$ cat src/rtl/rob_cmt_sched_pkg.sv
// rtl/rob_cmt_sched_pkg.sv - shared state encoding and widths for the commit scheduler
package rob_cmt_sched_pkg;

   typedef enum logic [1:0] {
      ST_RUN   = 2'd0,
      ST_FLUSH = 2'd1,
      ST_DRAIN = 2'd2
   } cmt_state_e;

   localparam int DRAIN_CNT_W = 4;

endpackage

$ cat src/rtl/cmt_window_calc.sv
// rtl/cmt_window_calc.sv - combinational retire window: length and first store position
module cmt_window_calc #(
   parameter int P = 1,
   localparam int CW = 1 << P,
   localparam int LW = P + 1,
   localparam int IW = (P > 0) ? P : 1
) (
   input  logic [CW-1:0] i_valid,
   input  logic [CW-1:0] i_fls,
   input  logic [CW-1:0] i_store,
   output logic [LW-1:0] o_len,
   output logic [IW-1:0] o_store_idx,
   output logic          o_store_found
);

   logic w_stop;

   // Window closes at the first invalid slot, before a second store, or just after a flush slot.
   always_comb begin
      o_len         = '0;
      o_store_idx   = '0;
      o_store_found = 1'b0;
      w_stop        = 1'b0;
      for (int i = 0; i < CW; i++) begin
         if (!w_stop) begin
            if (!i_valid[i] || (i_store[i] && o_store_found)) begin
               w_stop = 1'b1;
            end else begin
               if (i_store[i]) begin
                  o_store_found = 1'b1;
                  o_store_idx   = IW'(i);
               end
               o_len = LW'(i + 1);
               if (i_fls[i]) begin
                  w_stop = 1'b1;
               end
            end
         end
      end
   end

endmodule

$ cat src/rtl/rob_cmt_sched.sv
// rtl/rob_cmt_sched.sv - ROB commit scheduler: in-order retire, store handshake, flush/drain sequencing
module rob_cmt_sched
   import rob_cmt_sched_pkg::*;
#(
   parameter int CONFIG_P_COMMIT_WIDTH = 1,
   parameter int CONFIG_PC_W           = 30,
   parameter int CONFIG_DRAIN_CYCLES   = 2,
   localparam int CW = 1 << CONFIG_P_COMMIT_WIDTH,
   localparam int LW = CONFIG_P_COMMIT_WIDTH + 1,
   localparam int IW = (CONFIG_P_COMMIT_WIDTH > 0) ? CONFIG_P_COMMIT_WIDTH : 1
) (
   input  logic                      clk,
   input  logic                      rst,
   input  logic [CW-1:0]             cmt_valid,
   input  logic [CW-1:0]             cmt_fls,
   input  logic [CW-1:0]             cmt_is_store,
   input  logic [CONFIG_PC_W*CW-1:0] cmt_fls_tgt,
   input  logic                      halt,
   output logic                      stb_req,
   input  logic                      stb_ack,
   output logic [LW-1:0]             cmt_pop_size,
   output logic                      flush,
   output logic [CONFIG_PC_W-1:0]    flush_tgt,
   output logic [31:0]               retire_cnt
);

   cmt_state_e             r_state;
   cmt_state_e             w_next;
   logic [DRAIN_CNT_W-1:0] r_drain;
   logic [DRAIN_CNT_W-1:0] w_drain_nxt;
   logic [CONFIG_PC_W-1:0] r_tgt;
   logic [31:0]            r_cnt;

   logic [LW-1:0]          w_len;
   logic [IW-1:0]          w_st_idx;
   logic                   w_st_found;
   logic [LW-1:0]          w_pop;
   logic [IW-1:0]          w_last;
   logic                   w_fls_pop;
   logic [CONFIG_PC_W-1:0] w_tgt_sel;

   cmt_window_calc #(
      .P (CONFIG_P_COMMIT_WIDTH)
   ) u_window (
      .i_valid       (cmt_valid),
      .i_fls         (cmt_fls),
      .i_store       (cmt_is_store),
      .o_len         (w_len),
      .o_store_idx   (w_st_idx),
      .o_store_found (w_st_found)
   );

   always_comb begin
      w_next      = r_state;
      w_drain_nxt = r_drain;
      w_pop       = '0;
      w_last      = '0;
      w_fls_pop   = 1'b0;
      w_tgt_sel   = '0;
      stb_req     = 1'b0;
      flush       = 1'b0;
      case (r_state)
         ST_RUN: begin
            if (!halt) begin
               if (w_st_found) begin
                  stb_req = 1'b1;
                  w_pop   = stb_ack ? w_len : LW'(w_st_idx);
               end else begin
                  w_pop = w_len;
               end
               // A flush slot can only be the last slot of the window, so check the last popped one.
               w_last    = IW'(w_pop - LW'(1));
               w_tgt_sel = cmt_fls_tgt[w_last*CONFIG_PC_W +: CONFIG_PC_W];
               if ((w_pop != '0) && cmt_fls[w_last]) begin
                  w_fls_pop = 1'b1;
                  w_next    = ST_FLUSH;
               end
            end
         end
         ST_FLUSH: begin
            flush       = 1'b1;
            w_drain_nxt = DRAIN_CNT_W'(CONFIG_DRAIN_CYCLES);
            w_next      = ST_DRAIN;
         end
         ST_DRAIN: begin
            w_drain_nxt = r_drain - DRAIN_CNT_W'(1);
            if (r_drain <= DRAIN_CNT_W'(1)) begin
               w_next = ST_RUN;
            end
         end
         default: begin
            w_next = ST_RUN;
         end
      endcase
   end

   always_ff @(posedge clk or posedge rst) begin
      if (rst) begin
         r_state <= ST_RUN;
         r_drain <= '0;
         r_tgt   <= '0;
         r_cnt   <= '0;
      end else begin
         r_state <= w_next;
         r_drain <= w_drain_nxt;
         if (w_fls_pop) begin
            r_tgt <= w_tgt_sel;
         end
         r_cnt <= r_cnt + 32'(w_pop);
      end
   end

   assign cmt_pop_size = w_pop;
   assign flush_tgt    = r_tgt;
   assign retire_cnt   = r_cnt;

endmodule

$ cat config.mk
export PLATFORM = ihp-sg13g2
export DESIGN_NAME = rob_cmt_sched
export DESIGN_NICKNAME = d
export VERILOG_FILES = /design/src/rtl/rob_cmt_sched_pkg.sv /design/src/rtl/cmt_window_calc.sv /design/src/rtl/rob_cmt_sched.sv
export SDC_FILE = /design/constraint.sdc
export NUM_CORES = 1
export LEC_CHECK = 0
export BUFFER_PORTS_ARGS = -buffer_cell sg13g2_buf_4
export CAP_MARGIN = 25
export CORE_MARGIN = 22
export CORE_UTILIZATION = 35
export DETAILED_ROUTE_END_ITERATION = 6
export GPL_TIMING_DRIVEN = 0
export PLACE_DENSITY = 0.66
export SLEW_MARGIN = 20
export SYNTH_ARGS = -nofsm -noshare
export SYNTH_HDL_FRONTEND = slang
export SYNTH_SLANG_ARGS = --single-unit
$ cat constraint.sdc
create_clock -name clk -period 2.1 [get_ports clk]
set_input_delay 0.42 -clock clk [delete_from_list [all_inputs] [get_ports clk]]
set_output_delay 0.42 -clock clk [all_outputs]
set_load 0.05 [all_outputs]
## Yosys cells after proc, flatten, opt, wreduce, memory -nomap -nowiden

Index checks and enable logic that the tools add are counted.

- Flip-flop bits (word level): 68
- Output and inout port bits: 66
- Logic and storage cells: 59
- Bits of input ports: 70

- $lt $le $gt $ge: 2
- Shift-type cells: 1
- Multiply operators: 1
- Muxes and demuxes: 35
- Add/subtract/negate cells: 3
- Reductions and logical operators: 8
- Equality and inequality tests: 5

Operator list:

| kind | number |
|---|---|
| two-way mux 30 bit | 2 |
| indexed part select 60 x 7 -> 30 bit | 1 |
| adder 32 x 2 -> 32 bit | 1 |
| two-way mux 2 bit | 11 |
| two-way mux 1 bit | 20 |
| one-hot mux 4 bit (2 select lines) | 1 |
| != test 2 bit (second input constant) | 3 |
| one-hot mux 2 bit (3 select lines) | 1 |
| multiplier 1 x 4 -> 5 bit (second input constant) | 1 |
| <= comparator 4 x 1 -> 1 bit (second input constant) | 1 |
| nonzero test 2 bit | 2 |
| subtractor 4 x 1 -> 4 bit (second input constant) | 1 |
| AND reduction 3 bit | 1 |
| == test 2 x 1 -> 1 bit (second input constant) | 1 |
| == test 2 bit (second input constant) | 1 |
| logical AND 1 bit | 2 |
| logical NOT 2 bit | 1 |
| < comparator 1 x 2 -> 1 bit (second input constant) | 1 |
| logical NOT 1 bit | 1 |
| logical OR 1 bit | 1 |
| subtractor 1 bit (second input constant) | 1 |

## Longest topological paths before layout

Gate-level depths: netlist of run 1.

- Depth in word-level cells: 17
- Mapped depth: 7
- Depth with buffers taken out: 5

## Hierarchy

Synthesis of run 1 repeated with hierarchy kept, for this count alone.

- Cells, all modules: 368
- Area total of the unflattened synthesis: 6,499.1 µm²

By module, submodules not included:

| module | area each (µm²) | instances | cells each | sequential area each (µm²) |
|---|---|---|---|---|
| rob_cmt_sched | 6,397.5 | 1 | 357 | 3,331.2 |
| cmt_window_calc | 101.6 | 1 | 11 | 0.0 |

## Worst setup path after synthesis of run 1

Ideal clock, no wire load.

- Path type: input to output
- Start point: input port stb_ack
- End point: output port cmt_pop_size[0]
- Data arrival time: 1,198 ps
- Required time: 1,680 ps
- Setup slack: 482 ps
- Stages: 6
- Path buffers: 2
- Path through: nand2b_1 -> and2_1 -> nor2b_1 -> buf_1 -> buf_2 -> and2_1

- Longest elaborated chain between the ends: 6

RTL lines:

| item | RTL line | source |
|---|---|---|
| start: declaration | rob_cmt_sched.sv:20 | `input logic stb_ack,` |
| two-way mux 2 bit | rob_cmt_sched.sv:67 | `w_pop = stb_ack ? w_len : LW'(w_st_idx);` |
| two-way mux 2 bit | rob_cmt_sched.sv:65 | `if (w_st_found) begin` |
| two-way mux 2 bit | rob_cmt_sched.sv:64 | `if (!halt) begin` |
| two-way mux 2 bit | rob_cmt_sched.sv:62 | `case (r_state)` |
| two-way mux 2 bit | rob_cmt_sched.sv:64 |  |
| two-way mux 2 bit | rob_cmt_sched.sv:62 |  |
| end: declaration | rob_cmt_sched.sv:21 | `output logic [LW-1:0] cmt_pop_size,` |

No other way between the ends. The select of a mux whose other input is x is not followed.

## Worst setup path after layout of run 1

Ends and elaborated chain as after synthesis.

==> results of run 1 <==
sequential cells by signal (all words and copies together) (netlist names):
| signal | flops |
|---|---|
| r_state | 2 |
| flush_tgt | 30 |
| retire_cnt | 32 |
| r_drain | 4 |
where the power goes:
| group | switching, uW | internal, uW |
|---|---|---|
| sequential | 158 | 2260 |
| combinational | 838 | 654 |
| clock | 372 | 590 |
cell type report:
cell class / instances / area, sq um
multi-input cells: 184 / 2470
plain buffers: 13 / 140
inverters: 5 / 27.2
repair buffers: 156 / 2110
clock buffers: 17 / 392
flip-flops and latches: 68 / 3330
fillers: 931 / 8180
clock inverters: 12 / 65.3
worst reg2reg max path, delay by kind of cell (launching register included):
family                 cells  stage delay [ns]
AND/OR/NAND/NOR            4             0.76
flip-flops                 1             0.25
buffers and inverters      2             0.25
XOR/XNOR                   1             0.11
cells by family after synthesis:
logic type	after synthesis	share of synthesized area
muxes	61	0.186
and+or+nand+nor	78	0.127
buffers and inverters	18	0.0280
AOI/OAI and AO/OA	12	0.0207
DFF	68	0.559
xor gates and xnor gates	33	0.0803
worst min-delay path by stage:
stage                         from             end  slack, ns  cells after the start
floorplan               r_drain[3]      r_drain[3]       0.29                      2
global placement    retire_cnt[31]  retire_cnt[31]       0.27                      1
detailed placement  retire_cnt[31]  retire_cnt[31]       0.28                      1
CTS                 retire_cnt[31]  retire_cnt[31]       0.29                      1
global route        retire_cnt[27]  retire_cnt[27]       0.31                      1
finish              retire_cnt[31]  retire_cnt[31]       0.28                      1
per-stage QoR:
| step | hold WS, ns | area (sq um) | worst slack, ns | instances |
|---|---|---|---|---|
| 2_1_floorplan | 0.290 | 5960 | 0.284 | 270 |
| 3_3_place_gp | 0.273 | 7920 | -0.220 | 405 |
| 3_5_place_dp | 0.278 | 8080 | 0.297 | 426 |
| 4_1_cts | 0.288 | 8530 | 0.331 | 455 |
| 5_1_grt | 0.309 | 8530 | 0.248 | 455 |
| 6_report | 0.285 | 8530 | 0.365 | 455 |
cell usage after synthesis (all sizes together):
master	number	area [sq um]
nor3	6	61.7
o21ai	5	45.4
or3	1	12.7
a21oi	2	18.1
nand2	14	102
nor2	3	21.8
buf	13	140
and3	4	50.8
nand2b	10	90.7
nand4	9	98.0
and4	7	102
xor2	6	87.1
a22oi	2	21.7
mux2	61	1110
and2	8	72.6
a21o	3	38.1
xnor2	27	392
dfrbpq	68	3330
inv	5	27.2
nor2b	3	27.2
nand3	13	118
layer usage:
| metal | vias to the layer above | wire length (um) | GRT usage |
|---|---|---|---|
| Metal5 | - | 0 | 0 |
| Metal4 | 0 | 151 | 0 |
| Metal3 | 26 | 6340 | 0.107 |
| Metal2 | 1106 | 6860 | 0.143 |
| Metal1 | 1357 | - | - |
==> reports/qor.csv, run 1 <==
stage,metric,value,unit
status,run_status,"finished, violations left",
status,violations_in_the_final_reports,fanout limit,
finish,most_common_cell_after_layout_fill_and_taps_aside,sg13g2_buf_4,
sta,slew_viol_final,0,
routing,drt_pass1_iterations,4,
power_and_ir_drop,p_total,4870,uW
clock_tree,clock_tree_buf_depth,2,
routing,route.detailed.drc,0,
synth,syn-num-nets,340,
worst_setup_path,worst_setup_path_end_kind,output pin,
worst_setup_path,critical_path_class,input port to output pin,
worst_setup_path,setup.worst_path.end,cmt_pop_size[0],
sta,drv_fanout,1,
synth,syn_inst,270,
routing,drt-wirelength-per-cell,29.3,um
worst_setup_path,maximum_net_fanout_on_the_critical_path,5,
clock_tree,clock_tree_from_tritoncts,done,
routing,totalWireLength,13400,um
sta,setup_viol,0,
placement,portBuffers,135,
clock_tree,cts.sink_count,68,
worst_setup_path,timing.critical_path.cells,"buf_4, nand2b_1, and2_1, nor2b_1, buf_1, buf_2, and2_1, buf_4",
synth,ys.warnings.count,1,
sta,achievable-frequency,576,MHz
finish,drive_above_1_share,0.356,
placement,detailed_place_hpwl,11100,um
worst_setup_path,crit-reg2reg-launch,retire_cnt[13],
worst_setup_path,worst_path_largest_cell_delay,0.14,ns
power_and_ir_drop,cellPowerDensity,571,mW/mm^2
clock_tree,cts-htree-levels,4,
worst_setup_path,worstRegToRegCells,7,
finish,diodes,0,
worst_setup_path,worst_ep_arrival_time,1.32,ns
sta,final_clock_period_utilization_by_the_worst_path,0.826,
worst_setup_path,setup.worst_path.start_class,input port,
power_and_ir_drop,worst_ir_drop_vdd,0.00862,V
finish,finalCoreUtilization,0.510,
synth,yosys_register_bits,68,
worst_setup_path,rrSetupSlack,0.61,ns
floorplan,io-pin-count,136,
sta,final-hold-violation-count,0,
floorplan,initial_util,0.357,
clock_tree,cts_hold_repair.buffers,0,
floorplan,floorplan.die_area,0.0305,sq mm
placement,gp_routability_congestion,0.602,
synth,synth.avg_cell_area,22.1,sq um
worst_setup_path,worst_r2r_endpoint,retire_cnt[30],
clock_tree,clkSlewWorstSetupHoldPaths,0.03,ns
floorplan,floorplan.die.height,175,um
grt,vias_in_the_first_global_route,2767,
sta,final.setup.tns,0,ns
synth,synth.yosys.seq_area_share,0.559,
synth,syn-cell-area,0.00596,sq mm
worst_setup_path,crit_path_top_delay_cell,sg13g2_buf_1,
grt,grt_antenna_before_repair,0,
routing,route.detailed.vias_per_inst,5.47,
clock_tree,ctsResizeCount,0,
grt,track_usage,0.0616,
grt,globalRouteOverflowTotal,0,
worst_setup_path,worst_ep_required_time,1.68,ns
sta,final_period_minus_worst_setup_slack,1.74,ns
finish,final_cell_mix,"sg13g2_buf_4 (136), sg13g2_dfrbpq_1 (68), sg13g2_mux2_1 (61)",
routing,initial_drt_markers,63,
hold_path,hold_class,register to register,
synth,synth.distinct_cells,24,
floorplan,floorplan.rows,34,
worst_setup_path,worstSetupPathDepth,8,
worst_setup_path,worst_setup_path_startpoint,stb_ack,
sta,grt_setup_unrepaired,false,
grt,grt_start_max_net_pins,17,
routing,route.vias.total,2489,
floorplan,core_area,0.0167,sq mm
clock_tree,worst_skew_pair_latency,0.33,ns
sta,slew-limit-headroom,0.901,
sta,final.setup_skew,0.00392,ns
floorplan,fp.dieW,175,um
sta,worst_slew_pin_slew,0.248,ns
finish,area.growth.synth_to_final,43.1,%
grt,global_route_wire_length_before_repair,20300,um
clock_tree,ctsRootBufferMaster,sg13g2_buf_4,
power_and_ir_drop,leakage,0.583,uW
clock_tree,post-cts-setup-buffer-count,0,
job,cap_viol_max_count,0,
clock_tree,tritoncts.num_buffers,17,
floorplan,well_tap_count,0,
worst_setup_path,worstPathBufferInverterCount,4,
finish,num-nets-final,515,
routing,postRouteAntennaNets,0,
worst_setup_path,crit_family,buffers and inverters,
Power figures use the tool's default switching activity.
==> inputs of run 2 (changes only) <==
ABC_AREA = 1   (was unset)
clock period = 1.7 ns   (was 2.1 ns; I/O delays follow)
==> reports/qor.csv, run 2 <==
stage,metric,value,unit,change
clock_tree,cts.sink_count,68,,unchanged
worst_setup_path,worst_ep_arrival_time,2.82,ns,+1.50 ns
sta,worst_slew_pin_slew,0.251,ns,+0.00353 ns
placement,total_placed_instance_area,0.00800,sq mm,-0.99%
clock_tree,ctsRootBufferMaster,sg13g2_buf_4,,
grt,grt_start_max_net_pins,17,,unchanged
finish,area.growth.synth_to_final,53.3,%,
synth,complex_gate_fraction_of_the_synthesized_area,0.120,,+0.0998
power_and_ir_drop,worst_ir_drop_vdd,0.0119,V,+38%
grt,track_usage,0.0723,,+0.0106
clock_tree,tritoncts.num_buffers,17,,unchanged
floorplan,floorplan.die.height,173,um,-0.85%
synth,synth.distinct_cells,25,,+4.2%
clock_tree,clkSlewWorstSetupHoldPaths,0.03,ns,about the same
routing,initial_drt_markers,91,,+44%
synth,synth-simple-area-share,0.212,,+0.0848
finish,drive_above_1_share,0.343,,-0.0129
grt,global_route_wire_length_before_repair,24400,um,+21%
worst_setup_path,critical_path_class,input port to register,,
sta,grt_setup_unrepaired,true,,
power_and_ir_drop,cellPowerDensity,667,mW/mm^2,+17%
synth,synth_xor_xnor_area_share,0.0498,,-0.0305
finish,most_common_cell_after_layout_fill_and_taps_aside,sg13g2_buf_4,,
synth,yosys_register_bits,68,,unchanged
sta,achievable-frequency,383,MHz,
worst_setup_path,worst_r2r_endpoint,retire_cnt[31],,
synth,syn_inst,346,,+28%
floorplan,initial_util,0.363,,+0.00656
finish,num-nets-final,640,,+24%
synth,synthDominantAreaCellType,sg13g2_dfrbpq_1,,
grt,vias_in_the_first_global_route,3490,,+26%
synth,synth_top_flop_cell,sg13g2_dfrbpq_1,,
finish,layout.area.seq,0.00333,sq mm,+0.11%
synth,synth.avg_cell_area,16.8,sq um,-24%
routing,route.detailed.vias_per_inst,5.30,,-3.1%
routing,route.detailed.drc,0,,unchanged
floorplan,well_tap_count,0,,unchanged
job,cap_viol_max_count,0,,unchanged
routing,drt_pass1_iterations,4,,unchanged
routing,postRouteAntennaNets,0,,unchanged
synth,synth.yosys.seq_area_share,0.571,,+0.0129
synth,syn-cell-area,0.00583,sq mm,-2.3%
clock_tree,clock_tree_from_tritoncts,done,,
synth,netlist_top_cells_count,"sg13g2_dfrbpq_1 (68), sg13g2_a21oi_1 (38), sg13g2_o21ai_1 (38)",,
worst_setup_path,rrSetupSlack,-0.91,ns,-1.52 ns
clock_tree,cts_hold_repair.buffers,0,,unchanged
sta,final_period_minus_worst_setup_slack,2.61,ns,
finish,final_cell_mix,"sg13g2_buf_4 (136), sg13g2_buf_1 (68), sg13g2_dfrbpq_1 (66)",,
sta,final.setup_skew,0.00564,ns,+0.00172 ns
hold_path,hold_class,input port to register,,
routing,drt-wirelength-per-cell,26.4,um,-10%
floorplan,floorplan.die_area,0.0299,sq mm,-1.7%
grt,grt_antenna_before_repair,0,,unchanged
synth,synthDominantCellAreaShare,0.571,,+0.0129
worst_setup_path,worstRegToRegCells,20,,+13
sta,slew_viol_final,0,,unchanged
routing,route.vias.total,3074,,+24%
worst_setup_path,setup.worst_path.start_class,input port,,
clock_tree,cts-htree-levels,4,,unchanged
finish,largest_reg_flops,32,,unchanged
sta,final_clock_period_utilization_by_the_worst_path,1.54,,
placement,gp_routability_congestion,0.606,,+0.70%
sta,post-route-worst-setup-slack,-0.914,ns,-1.28 ns
worst_setup_path,worst_ep_required_time,1.91,ns,+0.23 ns
hold_path,min_delay_path_depth,3,,+2
status,violations_in_the_final_reports,"fanout limit, setup timing",,
floorplan,fp.dieW,173,um,-0.85%
finish,fin_area,0.00894,sq mm,+4.7%
status,run_status,"finished, violations left",,
sta,slew-limit-headroom,0.900,,-0.00141
grt,globalRouteOverflowTotal,0,,unchanged
floorplan,floorplan.rows,33,,-2.9%
floorplan,core_area,0.0160,sq mm,-4.0%
worst_setup_path,crit-reg2reg-launch,r_state[1],,
routing,totalWireLength,15300,um,+14%
sta,drv_fanout,1,,unchanged
synth,synth.area.top_cells,"sg13g2_dfrbpq_1 (57%), sg13g2_a21oi_1 (5.9%), sg13g2_o21ai_1 (5.9%)",,
finish,diodes,0,,unchanged
clock_tree,clock_tree_buf_depth,2,,unchanged
worst_setup_path,worst_setup_path_end_kind,register,,
clock_tree,worst_skew_pair_latency,0.33,ns,about the same
hold_path,holdPathEnd,flush_tgt[17],,
floorplan,io-pin-count,136,,unchanged
synth,syn-num-nets,416,,+22%
hold_path,hold_path_startpoint,cmt_fls_tgt[47],,
worst_setup_path,maximum_net_fanout_on_the_critical_path,4,,-1
synth,cell_with_the_most_instances_after_synthesis,sg13g2_dfrbpq_1,,
finish,multiInputGateArea,0.00230,sq mm,-6.7%
power_and_ir_drop,leakage,0.514,uW,-12%
sta,setup_viol,23,,+23
synth,ys.warnings.count,1,,unchanged
placement,portBuffers,135,,unchanged
finish,layout.filler_cells,890,,-4.4%
sta,final-hold-violation-count,0,,unchanged
synth,muxShareOfSynthArea,0,,-0.186
synth,main_combinational_cell_family_by_area_after_synthesis,simple AND/OR/NAND/NOR gates,,
finish,finalCoreUtilization,0.557,,+0.0465
placement,detailed_place_hpwl,11800,um,+5.8%
power_and_ir_drop,p_total,5960,uW,+22%
[run 2: layout make-up]
cell class | instances | share of cell area
Buffer | 13 | 0.0108
Clock buffer | 17 | 0.0439
Clock inverter | 12 | 0.00731
Inverter | 28 | 0.0193
Multi-Input combinational cell | 236 | 0.257
Sequential cell | 68 | 0.373
Timing Repair Buffer | 206 | 0.288
[run 2: worst max-delay path by stage]
stage                            start             end  slack [ns]  cells after the start
after floorplan           cmt_valid[0]  retire_cnt[31]       -1.23                     21
after global placement    cmt_valid[0]  retire_cnt[31]       -1.83                     22
after detailed placement  cmt_valid[0]  retire_cnt[29]       -1.95                     21
after CTS                   r_state[1]  retire_cnt[31]       -0.90                     19
after global routing      cmt_valid[0]  retire_cnt[31]       -1.10                     25
final                     cmt_valid[0]  retire_cnt[31]       -0.91                     25
[run 2: timing repair]
item	4_1_cts	5_1_grt
endpoints found under the setup margin	24	51
pin swaps	24	26
setup buffers	99	19
gates resized for setup	16	25
[run 2: report_power, final]
part	switching, uW	total, uW	internal, uW
Sequential	182	2930	2750
Clock	477	1210	729
Combinational	1120	1830	707
Total	1780	5960	4190
[run 2: cell families (layout without fill, tap and decap cells)]
kind of cell,Yosys count,in the layout
buf+inv,42,276
simple gates,139,139
flops,68,68
compound gates,77,77
xor+xnor,20,20
[run 2: metal layers]
metal | vias to the layer above | global-route usage | wire (um)
Metal1 | 1650 | - | -
Metal3 | 10 | 0.115 | 7010
Metal4 | 0 | 0.00105 | 79
Metal5 | - | 0 | 0
Metal2 | 1414 | 0.181 | 8190
[run 2: worst max-delay path, cell delays in order]
cell and delay (ns):
sg13g2_buf_8 0.06, sg13g2_inv_8 0.02, sg13g2_nor2_2 0.06, sg13g2_nand4_1 0.12
sg13g2_buf_1 0.11, sg13g2_nand2_2 0.05, sg13g2_nand2_2 0.06, sg13g2_nand2_2 0.07
sg13g2_xor2_1 0.09, sg13g2_nor2_2 0.08, sg13g2_nor2b_2 0.05, sg13g2_nor3_2 0.09
sg13g2_nand4_1 0.10, sg13g2_buf_2 0.12, sg13g2_buf_8 0.08, sg13g2_nor3_2 0.11
sg13g2_buf_1 0.10, sg13g2_nand4_1 0.11, sg13g2_nor3_2 0.13, sg13g2_nand4_1 0.17
sg13g2_nor3_2 0.15, sg13g2_nand4_1 0.16, sg13g2_nor3_2 0.19, sg13g2_nand4_1 0.16
sg13g2_nand2_1 0.06
[run 2: metrics by stage]
step | setup WS [ns] | setup TNS [ns] | hold slack [ns] | cells
3_3_place_gp | -1.83 | -26.35 | 0.285 | 481
3_5_place_dp | -1.95 | -30.78 | 0.288 | 505
4_1_cts | -0.896 | -17.00 | 0.228 | 616
6_report | -0.914 | -11.74 | 0.240 | 580
5_1_grt | -1.10 | -16.03 | 0.217 | 580
2_1_floorplan | -1.23 | -14.86 | 0.271 | 346
